This design was run with modified .lib files in place of the original ASAP7 PDK's. Gate delays, capacitances and power were changed (see the excerpt below), so these are not the results of the original ASAP7. The PDK's .lef, .gds and wire RC files are unchanged.

## src/rtl/pip_reg_fd_ctl.sv

```systemverilog
// pip_reg_fd_ctl: Fetch->Decode pipeline register with stall (en_i), flush/bubble and valid bit.
// Define PIP_REG_PERF_CNT_EN to add saturating stall/flush performance counters.
module pip_reg_fd_ctl #(
  parameter int PC_WIDTH = 32,
  parameter int INSTRUCTION_WIDTH = 32,
  parameter int SIDE_WIDTH = 1,
  parameter logic [INSTRUCTION_WIDTH-1:0] NOP_INSTR = 32'h0000_0013,
  parameter int COUNT_WIDTH = 16
) (
  input  logic                         clk_i,
  input  logic                         rst_i,
  input  logic                         en_i,
  input  logic                         flush_i,
  input  logic                         validF_i,
  input  logic [PC_WIDTH-1:0]          pcF_i,
  input  logic [INSTRUCTION_WIDTH-1:0] InstrF_i,
  input  logic [PC_WIDTH-1:0]          pcPlus4F_i,
  input  logic [SIDE_WIDTH-1:0]        sideF_i,
  output logic                         validD_o,
  output logic [PC_WIDTH-1:0]          pcD_o,
  output logic [INSTRUCTION_WIDTH-1:0] InstrD_o,
  output logic [PC_WIDTH-1:0]          pcPlus4D_o,
  output logic [SIDE_WIDTH-1:0]        sideD_o,
  output logic [COUNT_WIDTH-1:0]       stallCnt_o,
  output logic [COUNT_WIDTH-1:0]       flushCnt_o
);
  logic                         valid_q, valid_d;
  logic [PC_WIDTH-1:0]          pc_q, pc_d, pc4_q, pc4_d;
  logic [INSTRUCTION_WIDTH-1:0] instr_q, instr_d;
  logic [SIDE_WIDTH-1:0]        side_q, side_d;

  // flush overrides a stall; a bubble looks exactly like the reset state
  always_comb begin
    valid_d = flush_i ? 1'b0 : en_i ? validF_i : valid_q;
    pc_d    = flush_i ? '0 : en_i ? pcF_i : pc_q;
    instr_d = flush_i ? NOP_INSTR : en_i ? InstrF_i : instr_q;
    pc4_d   = flush_i ? '0 : en_i ? pcPlus4F_i : pc4_q;
    side_d  = flush_i ? '0 : en_i ? sideF_i : side_q;
  end

  always_ff @(posedge clk_i) begin
    if (rst_i) begin
      valid_q <= 1'b0;
      pc_q    <= '0;
      instr_q <= NOP_INSTR;
      pc4_q   <= '0;
      side_q  <= '0;
    end else begin
      valid_q <= valid_d;
      pc_q    <= pc_d;
      instr_q <= instr_d;
      pc4_q   <= pc4_d;
      side_q  <= side_d;
    end
  end

  assign validD_o   = valid_q;
  assign pcD_o      = pc_q;
  assign InstrD_o   = instr_q;
  assign pcPlus4D_o = pc4_q;
  assign sideD_o    = side_q;

`ifdef PIP_REG_PERF_CNT_EN
  logic [COUNT_WIDTH-1:0] stall_cnt_q, stall_cnt_d, flush_cnt_q, flush_cnt_d;
  logic                   stall_inc, flush_inc;

  // counters saturate at all-ones instead of wrapping
  always_comb begin
    stall_inc   = !flush_i && !en_i && valid_q && !(&stall_cnt_q);
    flush_inc   = flush_i && !(&flush_cnt_q);
    stall_cnt_d = stall_cnt_q + {{(COUNT_WIDTH-1){1'b0}}, stall_inc};
    flush_cnt_d = flush_cnt_q + {{(COUNT_WIDTH-1){1'b0}}, flush_inc};
  end

  always_ff @(posedge clk_i) begin
    if (rst_i) begin
      stall_cnt_q <= '0;
      flush_cnt_q <= '0;
    end else begin
      stall_cnt_q <= stall_cnt_d;
      flush_cnt_q <= flush_cnt_d;
    end
  end

  assign stallCnt_o = stall_cnt_q;
  assign flushCnt_o = flush_cnt_q;
`else
  assign stallCnt_o = '0;
  assign flushCnt_o = '0;
`endif
endmodule

```

## config.mk

```make
export PLATFORM = asap7
export DESIGN_NAME = pip_reg_fd_ctl
export DESIGN_NICKNAME = d
export VERILOG_FILES = /design/src/rtl/pip_reg_fd_ctl.sv
export SDC_FILE = /design/constraint.sdc
export NUM_CORES = 1
export LEC_CHECK = 0
export ABC_AREA = 0
export BUFFER_PORTS_ARGS = -buffer_cell BUFx2_ASAP7_75t_R
export CAP_MARGIN = 20
export CELL_PAD_IN_SITES_DETAIL_PLACEMENT = 0
export CELL_PAD_IN_SITES_GLOBAL_PLACEMENT = 1
export CORE_MARGIN = 2
export CORE_UTILIZATION = 35
export CORNER = TC
export DETAILED_ROUTE_END_ITERATION = 6
export GPL_TIMING_DRIVEN = 0
export PLACE_DENSITY_LB_ADDON = 0.1
export SETUP_SLACK_MARGIN = 20.0
export SLEW_MARGIN = 40
export SYNTH_ARGS = -nofsm -noshare
export SYNTH_HDL_FRONTEND = slang
export SYNTH_SLANG_ARGS = --single-unit
export TC_NLDM_LIB_FILES = /design/modified/asap7sc7p5t_AO_RVT_TT_nldm_211120.lib /design/modified/asap7sc7p5t_INVBUF_RVT_TT_nldm_220122.lib /design/modified/asap7sc7p5t_OA_RVT_TT_nldm_211120.lib /design/modified/asap7sc7p5t_SIMPLE_RVT_TT_nldm_211120.lib /design/modified/asap7sc7p5t_SEQ_RVT_TT_nldm_220123.lib
export TNS_END_PERCENT = 100
```

## constraint.sdc

```tcl
# times in ps, capacitances in fF
create_clock -name clk_i -period 240 [get_ports clk_i]
set_input_delay 48 -clock clk_i [delete_from_list [all_inputs] [get_ports clk_i]]
set_output_delay 48 -clock clk_i [all_outputs]
set_load 1 [all_outputs]
```

## asap7_excerpts/config.mk

```make
# Excerpt of asap7/config.mk
# The design's config.mk overrides what is set with ?=.
export DONT_USE_CELLS          = *x1p*_ASAP7* *xp*_ASAP7*
export DONT_USE_CELLS          += SDF* ICG*
export IO_PLACER_H             ?= M4
export IO_PLACER_V             ?= M5
export MIN_ROUTING_LAYER       ?= M2
export MIN_CLK_ROUTING_LAYER   ?= M4
export MAX_ROUTING_LAYER       ?= M7
```

## asap7_excerpts/tech.lef

```lef
# Excerpt of asap7/lef/asap7_tech_1x_201209.lef
LAYER M1
  TYPE ROUTING ;
  DIRECTION VERTICAL ;
  PITCH 0.036 ;
  WIDTH 0.018 ;
END M1
LAYER M2
  TYPE ROUTING ;
  DIRECTION HORIZONTAL ;
  WIDTH 0.018 ;
  PITCH 0.045 0.036 ;
END M2
LAYER M3
  TYPE ROUTING ;
  DIRECTION VERTICAL ;
  PITCH 0.036 ;
  WIDTH 0.018 ;
END M3
LAYER M4
  TYPE ROUTING ;
  DIRECTION HORIZONTAL ;
  PITCH 0.048 ;
  WIDTH 0.024 ;
END M4
LAYER M5
  TYPE ROUTING ;
  DIRECTION VERTICAL ;
  PITCH 0.048 ;
  WIDTH 0.024 ;
END M5
LAYER M6
  TYPE ROUTING ;
  DIRECTION HORIZONTAL ;
  PITCH 0.064 ;
  WIDTH 0.032 ;
END M6
LAYER M7
  TYPE ROUTING ;
  DIRECTION VERTICAL ;
  PITCH 0.064 ;
  WIDTH 0.032 ;
  TYPE ROUTING ;
  DIRECTION VERTICAL ;
END M7
# Excerpt of asap7/lef/asap7sc7p5t_28_R_1x_220121a.lef
SITE asap7sc7p5t
  CLASS CORE ;
  SIZE 0.054 BY 0.270 ;
END asap7sc7p5t
```

## asap7_excerpts/setRC.tcl

```tcl
# Excerpt of asap7/setRC.tcl
# Resistance in kohm and capacitance in fF, per um of wire. Final timing uses extracted values instead.
set_layer_rc -layer M2 -resistance 4.62311E-02 -capacitance 1.84542E-01
set_layer_rc -layer M3 -resistance 3.63251E-02 -capacitance 1.53955E-01
set_layer_rc -layer M4 -resistance 2.03083E-02 -capacitance 1.89434E-01
set_layer_rc -layer M5 -resistance 1.93005E-02 -capacitance 1.71593E-01
set_layer_rc -layer M6 -resistance 1.18619E-02 -capacitance 1.76146E-01
set_layer_rc -layer M7 -resistance 1.25311E-02 -capacitance 1.47030E-01
set_wire_rc -signal -resistance 3.23151E-02 -capacitance 1.73323E-01
set_wire_rc -clock -resistance 5.13971E-02 -capacitance 1.44549E-01
```

## asap7_excerpts/modified/cells.lib

```liberty
/* Modified .lib (not the original ASAP7 values) */
/* An excerpt, not the whole library; the values are the modified ones that the flow read. It holds,
   for a selection of cell families, the type with the most instances after synthesis of run 1. It
   also covers part of the worst setup path after layout of run 1. Some of that path's arcs have
   their delay table, with only the index points near the path's slews and loads. Further tables are
   examples, with their first few index points only. Units and nominal conditions, the same in each
   file, are given once. Everything else is left out. */
/* /design/modified/asap7sc7p5t_AO_RVT_TT_nldm_211120.lib (modified) */
library (asap7sc7p5t_AO_RVT_TT_nldm_211120) {
  delay_model : table_lookup;
  capacitive_load_unit (1,ff);
  leakage_power_unit : "1pW";
  time_unit : "1ps";
  voltage_unit : "1V";
  nom_voltage : 0.7;
  lu_table_template (delay_template_7x7_x1) {
    variable_1 : input_net_transition;
    variable_2 : total_output_net_capacitance;
  }
  cell (AO21x1_ASAP7_75t_R) {
    area : 0.08748;
    leakage_power () {
      value : 65.5198;
    }
    pin (Y) {
      direction : output;
      function : "(A1 * A2) + (B)";
      timing () {
        related_pin : "A1";
        timing_sense : positive_unate;
        timing_type : combinational;
        cell_rise (delay_template_7x7_x1) {
          index_1 ("5, 10, 20");
          index_2 ("0.72, 1.44, 2.88");
          values ( \
            "14.9774, 17.917, 23.2587", \
            "15.9726, 18.9108, 24.2476", \
            "17.8006, 20.742, 26.0896" \
          );
        }
      }
    }
    pin (A1) {
      direction : input;
      capacitance : 0.539344;
      rise_capacitance : 0.539344;
      fall_capacitance : 0.531055;
    }
    pin (A2) {
      direction : input;
      capacitance : 0.552919;
      rise_capacitance : 0.552919;
      fall_capacitance : 0.552522;
    }
    pin (B) {
      direction : input;
      capacitance : 0.553615;
      rise_capacitance : 0.547575;
      fall_capacitance : 0.553615;
    }
  }
}
/* /design/modified/asap7sc7p5t_INVBUF_RVT_TT_nldm_220122.lib (modified) */
library (asap7sc7p5t_INVBUF_RVT_TT_nldm_211120) {
  lu_table_template (delay_template_7x7_x1) {
    variable_1 : input_net_transition;
    variable_2 : total_output_net_capacitance;
  }
  cell (BUFx2_ASAP7_75t_R) {
    area : 0.0729;
    leakage_power () {
      value : 100.955;
    }
    pin (Y) {
      direction : output;
      function : "A";
    }
    pin (A) {
      direction : input;
      capacitance : 0.464823;
      rise_capacitance : 0.464823;
      fall_capacitance : 0.46478;
    }
  }
  cell (BUFx3_ASAP7_75t_R) {
    area : 0.08748;
    pin (Y) {
      direction : output;
      function : "A";
      timing () {
        related_pin : "A";
        timing_sense : positive_unate;
        timing_type : combinational;
        cell_rise (delay_template_7x7_x1) {
          index_1 ("10, 20");
          index_2 ("1.44, 2.88");
          values ( \
            "24.9777, 28.4745", \
            "29.783, 33.2451" \
          );
        }
      }
    }
    pin (A) {
      direction : input;
      capacitance : 0.547743;
      rise_capacitance : 0.547743;
      fall_capacitance : 0.547722;
    }
  }
  cell (INVx1_ASAP7_75t_R) {
    area : 0.04374;
    leakage_power () {
      value : 22.5099;
    }
    pin (Y) {
      direction : output;
      function : "!A";
      timing () {
        related_pin : "A";
        timing_sense : negative_unate;
        timing_type : combinational;
        cell_rise (delay_template_7x7_x1) {
          index_1 ("20, 40");
          index_2 ("0.72, 1.44");
          values ( \
            "16.1145, 21.2234", \
            "21.809, 28.7711" \
          );
        }
      }
    }
    pin (A) {
      direction : input;
      capacitance : 0.663323;
      rise_capacitance : 0.663323;
      fall_capacitance : 0.663022;
    }
  }
}
/* /design/modified/asap7sc7p5t_OA_RVT_TT_nldm_211120.lib (modified) */
library (asap7sc7p5t_OA_RVT_TT_nldm_211120) {
  lu_table_template (delay_template_7x7_x1) {
    variable_1 : input_net_transition;
    variable_2 : total_output_net_capacitance;
  }
  power_lut_template (power_template_7x7_x1) {
    variable_1 : input_transition_time;
    variable_2 : total_output_net_capacitance;
  }
  cell (OA211x2_ASAP7_75t_R) {
    area : 0.11664;
    leakage_power () {
      value : 131.51;
    }
    pin (Y) {
      direction : output;
      function : "(A1 * B * C) + (A2 * B * C)";
      timing () {
        related_pin : "A1";
        timing_sense : positive_unate;
        timing_type : combinational;
        cell_rise (delay_template_7x7_x1) {
          index_1 ("5, 10");
          index_2 ("1.44, 2.88, 5.76");
          values ( \
            "38.5528, 44.6883, 54.9321", \
            "40.6177, 46.7609, 56.9926" \
          );
        }
      }
      internal_power () {
        related_pin : "C";
        when : "(!A1 * A2 * B)";
        rise_power (power_template_7x7_x1) {
          index_1 ("5, 10");
          index_2 ("1.44, 2.88");
          values ( \
            "0.107646, 0.111182", \
            "0.106519, 0.110134" \
          );
        }
      }
    }
    pin (A1) {
      direction : input;
      capacitance : 0.473449;
      rise_capacitance : 0.468629;
      fall_capacitance : 0.473449;
    }
    pin (A2) {
      direction : input;
      capacitance : 0.501401;
      rise_capacitance : 0.501151;
      fall_capacitance : 0.501401;
    }
    pin (B) {
      direction : input;
      capacitance : 0.381998;
      rise_capacitance : 0.381998;
      fall_capacitance : 0.375923;
    }
    pin (C) {
      direction : input;
      capacitance : 0.39232;
      rise_capacitance : 0.39232;
      fall_capacitance : 0.38398;
    }
  }
}
/* /design/modified/asap7sc7p5t_SIMPLE_RVT_TT_nldm_211120.lib (modified) */
library (asap7sc7p5t_SIMPLE_RVT_TT_nldm_211120) {
  lu_table_template (delay_template_7x7_x1) {
    variable_1 : input_net_transition;
    variable_2 : total_output_net_capacitance;
  }
  power_lut_template (power_template_7x7_x1) {
    variable_1 : input_transition_time;
    variable_2 : total_output_net_capacitance;
  }
  cell (NAND2x1_ASAP7_75t_R) {
    area : 0.08748;
    leakage_power () {
      value : 57.4784;
    }
    pin (Y) {
      direction : output;
      function : "(!A) + (!B)";
      timing () {
        related_pin : "A";
        timing_sense : negative_unate;
        timing_type : combinational;
        cell_rise (delay_template_7x7_x1) {
          index_1 ("5, 10");
          index_2 ("0.72, 1.44, 2.88");
          values ( \
            "14.8393, 19.0781, 27.3456", \
            "17.2923, 21.6702, 29.9102" \
          );
        }
      }
      internal_power () {
        related_pin : "B";
        rise_power (power_template_7x7_x1) {
          index_1 ("5, 10");
          index_2 ("0.72, 1.44, 2.88");
          values ( \
            "0.118276, 0.122981, 0.126792", \
            "0.113623, 0.117309, 0.121573" \
          );
        }
      }
    }
    pin (A) {
      direction : input;
      capacitance : 0.92087;
      rise_capacitance : 0.92087;
      fall_capacitance : 0.887193;
    }
    pin (B) {
      direction : input;
      capacitance : 0.921008;
      rise_capacitance : 0.919624;
      fall_capacitance : 0.921008;
    }
  }
  cell (NOR2x2_ASAP7_75t_R) {
    area : 0.1458;
    leakage_power () {
      value : 80.4217;
    }
    pin (Y) {
      direction : output;
      function : "(!A * !B)";
      timing () {
        related_pin : "A";
        timing_sense : negative_unate;
        timing_type : combinational;
        cell_rise (delay_template_7x7_x1) {
          index_1 ("5, 10, 20");
          index_2 ("1.44, 2.88");
          values ( \
            "14.4198, 18.8424", \
            "16.7258, 21.177", \
            "20.3632, 25.335" \
          );
        }
      }
    }
    pin (A) {
      direction : input;
      capacitance : 1.62186;
      rise_capacitance : 1.56462;
      fall_capacitance : 1.62186;
    }
    pin (B) {
      direction : input;
      capacitance : 1.7227;
      rise_capacitance : 1.7227;
      fall_capacitance : 1.71656;
    }
  }
  cell (OR2x2_ASAP7_75t_R) {
    area : 0.08748;
    leakage_power () {
      value : 91.6135;
    }
    pin (Y) {
      direction : output;
      function : "(A) + (B)";
      timing () {
        related_pin : "A";
        timing_sense : positive_unate;
        timing_type : combinational;
        cell_rise (delay_template_7x7_x1) {
          index_1 ("5, 10, 20");
          index_2 ("1.44, 2.88, 5.76");
          values ( \
            "28.0352, 33.1471, 42.2919", \
            "30.7083, 35.8445, 44.9934", \
            "35.8107, 40.8805, 50.0257" \
          );
        }
      }
    }
    pin (A) {
      direction : input;
      capacitance : 0.450978;
      rise_capacitance : 0.440958;
      fall_capacitance : 0.450978;
    }
    pin (B) {
      direction : input;
      capacitance : 0.46348;
      rise_capacitance : 0.46348;
      fall_capacitance : 0.462408;
    }
  }
  cell (TIELOx1_ASAP7_75t_R) {
    area : 0.04374;
    leakage_power () {
      value : 1.29136;
    }
    pin (L) {
      direction : output;
      function : "0";
    }
  }
}
/* /design/modified/asap7sc7p5t_SEQ_RVT_TT_nldm_220123.lib (modified) */
library (asap7sc7p5t_SEQ_RVT_TT_nldm_220123) {
  lu_table_template (delay_template_7x7) {
    variable_1 : input_net_transition;
    variable_2 : total_output_net_capacitance;
  }
  power_lut_template (passive_power_template_7x1) {
    variable_1 : input_transition_time;
  }
  cell (DFFHQNx1_ASAP7_75t_R) {
    area : 0.2916;
    leakage_power () {
      value : 167.708;
    }
    pin (QN) {
      direction : output;
      function : "IQN";
      timing () {
        related_pin : "CLK";
        timing_sense : non_unate;
        timing_type : rising_edge;
        cell_fall (delay_template_7x7) {
          index_1 ("40, 80, 160");
          index_2 ("0.72, 1.44, 2.88");
          values ( \
            "50.4399, 55.142, 62.6239", \
            "57.377, 62.1049, 69.5909", \
            "66.7987, 71.4954, 78.9783" \
          );
        }
      }
    }
    pin (CLK) {
      direction : input;
      capacitance : 0.598167;
      rise_capacitance : 0.597828;
      fall_capacitance : 0.598167;
      internal_power () {
        when : "(!D * !QN)";
        fall_power (passive_power_template_7x1) {
          index_1 ("5, 10");
          values ( \
            "0.52793, 0.524773" \
          );
        }
      }
    }
    pin (D) {
      direction : input;
      capacitance : 0.704116;
      rise_capacitance : 0.704116;
      fall_capacitance : 0.70019;
    }
    ff (IQN,IQNN) {
      clocked_on : "CLK";
      next_state : "!D";
    }
  }
}
```

# results with the modified .lib
### Use of the excerpt's cells after synthesis of run 1

Cells by type
* DFFHQNx1: number 98, area 28.577 sq um
* NAND2x1: number 98, area 8.573 sq um
* INVx1: number 98, area 4.287 sq um
* OA211x2: number 95, area 11.081 sq um
* BUFx2: number 45, area 3.280 sq um
* BUFx3: number 11, area 0.962 sq um
* OR2x2: number 4, area 0.350 sq um
* AO21x1: number 3, area 0.262 sq um
* NOR2x2: number 1, area 0.146 sq um
* TIELOx1: number 1, area 0.044 sq um
* types not in the excerpt (4): number 8, area 1.648 sq um
* total: number 462, area 59.209 sq um

### Worst setup path after layout of run 1, arc by arc

Loads are pin plus wire capacitance. Wire resistance can move a delay away from a plain table lookup.

* path type: register -> output
* launch clock arrival: 101.5 ps

Arcs
* DFFHQNx1: arc CLK to QN, edges rise to fall, input wire delay 0.0 ps, input slew 47.5 ps, fanout 2, load capacitance 1.54 fF, arc delay 56.9 ps
* INVx1: arc A to Y, edges fall to rise, input wire delay 0.1 ps, input slew 23.2 ps, fanout 1, load capacitance 0.77 fF, arc delay 17.4 ps
* BUFx3: arc A to Y, edges rise to rise, input wire delay 0.1 ps, input slew 18.8 ps, fanout 1, load capacitance 1.41 fF, arc delay 29.1 ps

* arrival: 205.2 ps
* data required time: 192.0 ps
* slack: -13.2 ps

# results with the modified .lib
==> results of run 1 <==
## how the worst max path moves through the flow
stage / slack, ps / startpoint / to
finish: -13 / InstrD_o[29]$_SDFFE_PP0P_ / InstrD_o[29]
global route: -28 / pcPlus4D_o[2]$_SDFFE_PP0P_ / pcPlus4D_o[2]
CTS: -20 / pcPlus4D_o[2]$_SDFFE_PP0P_ / pcPlus4D_o[2]
detailed placement: -26 / en_i / pcD_o[20]$_SDFFE_PP0P_
global placement: -24 / en_i / pcD_o[12]$_SDFFE_PP0P_
floorplan: 33 / en_i / pcD_o[0]$_SDFFE_PP0P_
## placed cells by master (no fill, tap or decap), types with 4 or more instances in the layout
master,count
BUFx12f,5
BUFx2,244
BUFx3,227
BUFx4,9
DFFHQNx1,98
INVx1,97
INVx2,4
NAND2x1,98
OA211x2,95
OR2x2,4
TIELOx1,32
## state kept, by name, summed over array words and instances, names as in the netlist
signal and cells:
sideD_o 1, pcD_o 32, InstrD_o 32, validD_o 1, pcPlus4D_o 32
## cells by family (layout without fill, tap and decap cells)
group / after synthesis / in the layout / share of synthesized area, %
AO/OA/AOI/OAI: 98 / 98 / 19.2
other: 1 / 32 / 0.0739
flip-flops: 98 / 98 / 48.3
AND/OR/NAND/NOR: 103 / 103 / 15.3
buffers and inverters: 162 / 594 / 17.2
## layout make-up
class / instances / share of cell area, %
Tap cell: 94 / 2.79
Clock inverter: 7 / 0.534
Buffer: 63 / 5.92
Tie cell: 32 / 1.42
Clock buffer: 9 / 0.934
Sequential cell: 98 / 29.1
Multi-Input combinational cell: 201 / 20.8
Inverter: 99 / 4.45
Timing Repair Buffer: 416 / 34.1
## layer usage
| metal | global-route usage (%) | vias up | part of all wire [%] |
|---|---|---|---|
| M6 | 0 | 2 | 0 |
| M2 | 14.6 | 2699 | 36 |
| M5 | 3.62 | 2 | 7.9 |
| M4 | 4.62 | 140 | 13 |
| M7 | 0.139 | - | 0.17 |
| M3 | 13.7 | 346 | 43 |
| M1 | - | 2303 | - |
## report_power, final
part,leakage [nW],internal [mW],switching [mW],total (mW)
clock network,1.04,0.0684,0.193,0.262
registers,16.0,0.461,0.0112,0.472
logic,58.8,0.117,0.0843,0.202
## stage by stage
stage | worst slack (ps) | power, mW | std cells | TNS [ps] | instance area (sq um)
after floorplan | 32.8 | 0.576 | 493 | 0 | 60.6
after global placement | -23.8 | 0.631 | 786 | -1993 | 77.8
after detailed placement | -25.9 | 0.633 | 786 | -2150 | 77.8
after CTS | -19.7 | 0.933 | 982 | -1436 | 95.0
after global routing | -27.5 | 0.969 | 1019 | -2213 | 98.3
final | -13.2 | 0.936 | 1019 | -899 | 98.3
## worst max-delay path, stage by stage (launching register included)
cell and delay, ps:
DFFHQNx1 57, INVx1 17, BUFx3 29
## what timing repair did
action / 4_1_cts / 5_1_grt
gates resized for setup: 98 / 2
setup buffers: 82 / 37
endpoints found under the setup margin: 98 / 98
hold endpoints to repair: 98 / 0
hold buffers: 98 / 0
==> results by group, run 1 <==
Status
  • Status: finished with violations
  • Failing checks: setup timing

Routing
  • DRC violations left: 0
  • Drt first pass iters: 4
  • Drt initial violations: 98
  • M4 WL post-DR: 233 um
  • Vias: 5492
  • M3 WL: 774 um
  • WL final: 1800 um
  • Vias per inst: 5.39
  • ANT nets after route: 0
  • M2 WL: 646 um
  • Average routed wire per standard cell: 1.77 um

Critical path
  • Critical Path RT: 192 ps
  • Max FO, Critical Path: 2
  • WP data arrival: 205 ps
  • R2r startpoint: pcPlus4D_o[16]$_SDFFE_PP0P_
  • Reg-to-Reg End: pcPlus4D_o[16]$_SDFFE_PP0P_
  • CP Class: flip-flop to output port
  • Crit start category: flip-flop
  • R2R Setup Slk: 58 ps
  • Worst reg2reg path depth: 4
  • CP Capture Type: output port

Logic synthesis
  • Register area share after synthesis: 48.3%
  • Largest area contributor in the netlist: DFFHQNx1
  • Post-synth top cells: 98 x DFFHQNx1, 98 x INVx1, 98 x NAND2x1, 95 x OA211x2, 45 x BUFx2
  • Syn Inst Count: 462
  • Post-Syn Area per Cell: 0.128 sq um
  • Largest cells by area after synthesis: DFFHQNx1 48%, OA211x2 19%, NAND2x1 14%, INVx1 7.2%, BUFx2 5.5%
  • Netlist cell types: 14
  • Main flop type after synthesis: DFFHQNx1
  • Post-synthesis cell area: 59.2 sq um
  • Top cell type's share of synthesized area: 48.3%
  • Asr flop ratio synth: 0%
  • Synth warnings: 1
  • Flops & latches, synth: 98

Floorplanning
  • Die H: 17.0 um
  • Die Area: 289 sq um
  • Row count: 47
  • I/O pin count: 232
  • Die width: 17.0 um
  • Core area: 164 sq um
  • Starting Density: 36.2%

Clock tree
  • CTS tree: done
  • Htree depth: 3
  • Clock buffer depth: 2
  • CTS buffer count: 9
  • Clock Latency Late Sink: 101 ps
  • Root Buffer: BUFx4
  • Reg clk slew, reported paths: 47 ps
  • Clock sinks: 98

Power and ir drop
  • Power Density: 9520 mW/mm^2
  • P_leak: 75.8 nW
  • VDD IR max: 0.00344 V

Min path
  • Hold endpoint: InstrD_o[4]$_SDFFE_PP1P_
  • Worst Hold Class: input pin to flip-flop
  • Min-Delay Path Depth: 3
  • HP Start: flush_i

Timing
  • Final setup violation count: 98
  • Final Max Tran Viols: 0
  • Setup Skew: 0 ps
  • Fmax: 3950 MHz
  • Relative slew slack: 75.7%
  • RSZ-0062 raised after global routing: true
  • Min Tclk post-route: 253 ps
  • Fin worst setup slack: -13.2 ps
  • Final Hold Vio Count: 0
  • Slew @ Worst Pin: 77.9 ps
  • Final Cycle Share: 105%
  • Hold Worst Slack: 8.26 ps

Finish
  • Filler cell count: 974
  • Finished Core Util: 60.0%
  • Nets: 1022
  • Area of the multi-input gates: 20.4 sq um
  • P&R area growth vs syn: 66.0%
  • Ratio of cells with drive above 1 in the final layout: 64.5%
  • Antenna cells: 0
  • Sequential cell area: 28.6 sq um

GRT
  • GRT Total Usage: 7.42%
  • First-pass GRT wire length: 2740 um
  • Number of global-route vias before repair: 5423
  • Largest net degree at the start of global routing: 16
  • Global route total overflow: 0

Placed design
  • HPWL after DPL: 1360 um
  • Gpl congestion: 0.560
  • # port buffers: 199

Run
  • Maxcap violations: 0
Power figures use the tool's default switching activity.
==> inputs of run 2 (changes only) <==
ABC_AREA = 1   (was 0)
CORE_UTILIZATION = 36   (was 35)
# results with the modified .lib
==> run 2 against run 1 <==
  * The flow still finishes with violations (setup timing)
  * Maximum frequency decreased by 0.42%
  * Clock power increased by 3%
  * Synthesized area increased by 15%
  * Final cell count increased by 21%
  * Sequential power decreased by 2%
  * Count of clock-buffer cells in the layout increased by 1
  * Non-clock buffer count increased by 110
  * Largest power group unchanged
  * Hold slack got worse by 3.5 ps
  * First-iteration DRC count decreased by 66%
  * Critical path type unchanged
  * Critical path depth unchanged
  * Total power increased by 3.8%
==> results by group, run 2 <==
Status
  • Status: finished with violations (unchanged)
  • Failing checks: setup timing (unchanged)

Finish
  • Nets: 1226 (was 1022)
  • Ratio of cells with drive above 1 in the final layout: 62.4% (was 64.5%)
  • Finished Core Util: 64.4% (was 60.0%)
  • Antenna cells: 0 (unchanged)
  • Leading cell type in the layout, fill and taps excluded: BUFx2 (unchanged)
  • P&R area growth vs syn: 74.5% (was 66.0%)
  • Most frequent cells in the layout: 342 x BUFx2, 204 x BUFx3, 196 x NAND2x1, 100 x INVx2, 98 x DFFHQNx1 (was 244 x BUFx2, 227 x BUFx3, 98 x DFFHQNx1, 98 x NAND2x1, 97 x INVx1)
  • Final Cell Area: 119 sq um (was 98.3 sq um)

Routing
  • Drt initial violations: 33 (was 98)
  • WL final: 2040 um (was 1800 um)
  • Drt first pass iters: 2 (was 4)
  • Average routed wire per standard cell: 1.66 um (was 1.77 um)
  • ANT nets after route: 0 (unchanged)
  • DRC violations left: 0 (unchanged)
  • Vias: 6362 (was 5492)
  • Vias per inst: 5.18 (was 5.39)

Floorplanning
  • Die width: 17.7 um (was 17.0 um)
  • Die H: 17.7 um (was 17.0 um)
  • I/O pin count: 232 (unchanged)
  • Row count: 50 (was 47)
  • Starting Density: 36.9% (was 36.2%)
  • Core area: 184 sq um (was 164 sq um)
  • Die Area: 315 sq um (was 289 sq um)

Logic synthesis
  • Post-synthesis cell area: 68.1 sq um (was 59.2 sq um)
  • Top cell type's share of synthesized area: 42.0% (was 48.3%)
  • Top-count cell post-synth: NAND2x1
  • Post-Syn Area per Cell: 0.122 sq um (was 0.128 sq um)
  • Post-synth top cells: 196 x NAND2x1, 98 x DFFHQNx1, 98 x INVx1, 95 x AOI21x1, 46 x BUFx2 (was 98 x DFFHQNx1, 98 x INVx1, 98 x NAND2x1, 95 x OA211x2, 45 x BUFx2)
  • Syn Inst Count: 557 (was 462)
  • Largest area contributor in the netlist: DFFHQNx1 (unchanged)
  • Synth warnings: 1 (unchanged)
  • Main flop type after synthesis: DFFHQNx1 (unchanged)
  • Netlist cell types: 13 (was 14)
  • Largest cells by area after synthesis: DFFHQNx1 42%, NAND2x1 25%, AOI21x1 16%, INVx1 6.3%, BUFx2 4.9% (was DFFHQNx1 48%, OA211x2 19%, NAND2x1 14%, INVx1 7.2%, BUFx2 5.5%)
  • Flops & latches, synth: 98 (unchanged)
  • Asr flop ratio synth: 0% (unchanged)
  • Register area share after synthesis: 42.0% (was 48.3%)

Critical path
  • CP Launch Point: InstrD_o[28]$_SDFFE_PP0P_ (was InstrD_o[29]$_SDFFE_PP0P_)
  • Critical path destination: InstrD_o[28] (was InstrD_o[29])
  • CP Capture Type: output port (unchanged)
  • Max FO, Critical Path: 2 (unchanged)
  • WP data arrival: 206 ps (was 205 ps)
  • R2r startpoint: InstrD_o[4]$_SDFFE_PP1P_ (was pcPlus4D_o[16]$_SDFFE_PP0P_)
  • Reg-to-Reg End: InstrD_o[4]$_SDFFE_PP1P_ (was pcPlus4D_o[16]$_SDFFE_PP0P_)
  • Crit start category: flip-flop (unchanged)
  • CP Class: flip-flop to output port (unchanged)
  • Worst reg2reg path depth: 6 (was 4)
  • R2R Setup Slk: 46 ps (was 58 ps)
  • Critical Path RT: 192 ps (about the same)

GRT
  • Largest net degree at the start of global routing: 16 (unchanged)
  • First-pass GRT wire length: 3120 um (was 2740 um)
  • GRT Total Usage: 7.62% (was 7.42%)
  • Global route total overflow: 0 (unchanged)
  • Number of global-route vias before repair: 6221 (was 5423)

Placed design
  • Placed cell area: 86.8 sq um (was 77.8 sq um)
  • Gpl congestion: 0.551 (was 0.560)
  • # port buffers: 198 (was 199)
  • HPWL after DPL: 1470 um (was 1360 um)

Timing
  • Fmax: 3930 MHz (was 3950 MHz)
  • Hold Worst Slack: 4.74 ps (was 8.26 ps)
  • Min Tclk post-route: 254 ps (was 253 ps)
  • Relative slew slack: 74.5% (was 75.7%)
  • Final Cycle Share: 106% (was 105%)
  • Sum Neg Setup Slack: -896 ps (was -899 ps)
  • Final setup violation count: 98 (unchanged)
  • Setup Skew: 0 ps (unchanged)
  • Final Max Tran Viols: 0 (unchanged)
  • Slew @ Worst Pin: 81.6 ps (was 77.9 ps)
  • Fin worst setup slack: -14.2 ps (was -13.2 ps)
  • Final Hold Vio Count: 0 (unchanged)
  • RSZ-0062 raised after global routing: true (unchanged)

Power and ir drop
  • VDD IR max: 0.00304 V (was 0.00344 V)
  • Tot Pwr: 0.972 mW (was 0.936 mW)
  • P_leak: 89.3 nW (was 75.8 nW)
  • Power Density: 8180 mW/mm^2 (was 9520 mW/mm^2)

Clock tree
  • Root Buffer: BUFx4 (unchanged)
  • Reg clk slew, reported paths: 48 ps (was 47 ps)
  • Clock sinks: 98 (unchanged)
  • CTS tree: done (unchanged)
  • Htree depth: 3 (unchanged)
  • Clock buffer depth: 2 (unchanged)
  • Clock Latency Late Sink: 101 ps (about the same)
  • CTS buffer count: 9 (unchanged)

Min path
  • Worst Hold Class: input pin to flip-flop (unchanged)

Run
  • Maxcap violations: 0 (unchanged)
-- run 2: kinds of logic (layout without fill, tap and decap cells) --
kind of cell	Yosys count	in the layout	synth area share, %
compound gates	98	98	17.1
buf+inv	163	704	15.6
flops	98	98	42.0
other cells	1	32	0.0643
simple gates	197	197	25.3
-- run 2: cell type report --
type / count / area (sq um)
multi-input combinational: 295 / 28.8
inverter: 99 / 5.82
buffer: 64 / 6.21
sequential: 98 / 28.6
clock inverter: 6 / 0.481
clock buffer: 10 / 1.04
tap: 100 / 2.92
timing repair buffer: 525 / 43.5
tie: 32 / 1.40
fill: 1005 / 65.7
-- run 2: worst min path at each step --
| stage | start | to | cells past startpoint |
|---|---|---|---|
| floorplan | flush_i | InstrD_o[0]$_SDFFE_PP1P_ | 2 |
| global placement | pcD_o[11]$_SDFFE_PP0P_ | pcD_o[11]$_SDFFE_PP0P_ | 3 |
| finish | InstrF_i[22] | InstrD_o[22]$_SDFFE_PP0P_ | 4 |
| global route | pcPlus4F_i[31] | pcPlus4D_o[31]$_SDFFE_PP0P_ | 4 |
| CTS | InstrF_i[22] | InstrD_o[22]$_SDFFE_PP0P_ | 4 |
| detailed placement | InstrD_o[31]$_SDFFE_PP0P_ | InstrD_o[31]$_SDFFE_PP0P_ | 3 |
-- run 2: report_power, final --
group / switching, mW / total (mW) / internal (mW) / leakage [nW]
logic: 0.114 / 0.236 / 0.123 / 72.3
clock network: 0.195 / 0.271 / 0.0757 / 1.14
registers: 0.00795 / 0.464 / 0.456 / 15.9
total: 0.317 / 0.972 / 0.655 / 89.3
-- run 2: what timing repair did --
| item | in CTS | in global routing |
|---|---|---|
| endpoints found under the hold margin | 98 | 4 |
| setup endpoints to repair | 98 | 98 |
| hold buffers | 192 | 4 |
| setup buffers | 84 | 47 |
| gates resized for setup | 213 | 15 |
-- run 2: per-layer routing --
metal | share of wire, % | wire length, um | global-route usage, % | up-vias
M1 | - | - | - | 2713
M2 | 35 | 710 | 14.2 | 3146
M3 | 48 | 972 | 15.4 | 364
M4 | 12 | 236 | 4.69 | 137
M5 | 5.7 | 117 | 3.05 | 2
M6 | 0 | 0 | 0 | 0
M7 | 0 | 0 | 0 | -
-- run 2: metrics by stage --
step           std cells  worst slack [ps]
3_3_place_gp         886             -30.9
3_5_place_dp         886             -31.3
6_report            1229             -14.2
4_1_cts             1178             -17.5
5_1_grt             1229             -24.4
2_1_floorplan        588              21.2
-- run 2: critical path, cell delays in order (launching register included) --
cell and delay (ps):
DFFHQNx1 57, INVx2 18, BUFx3 30
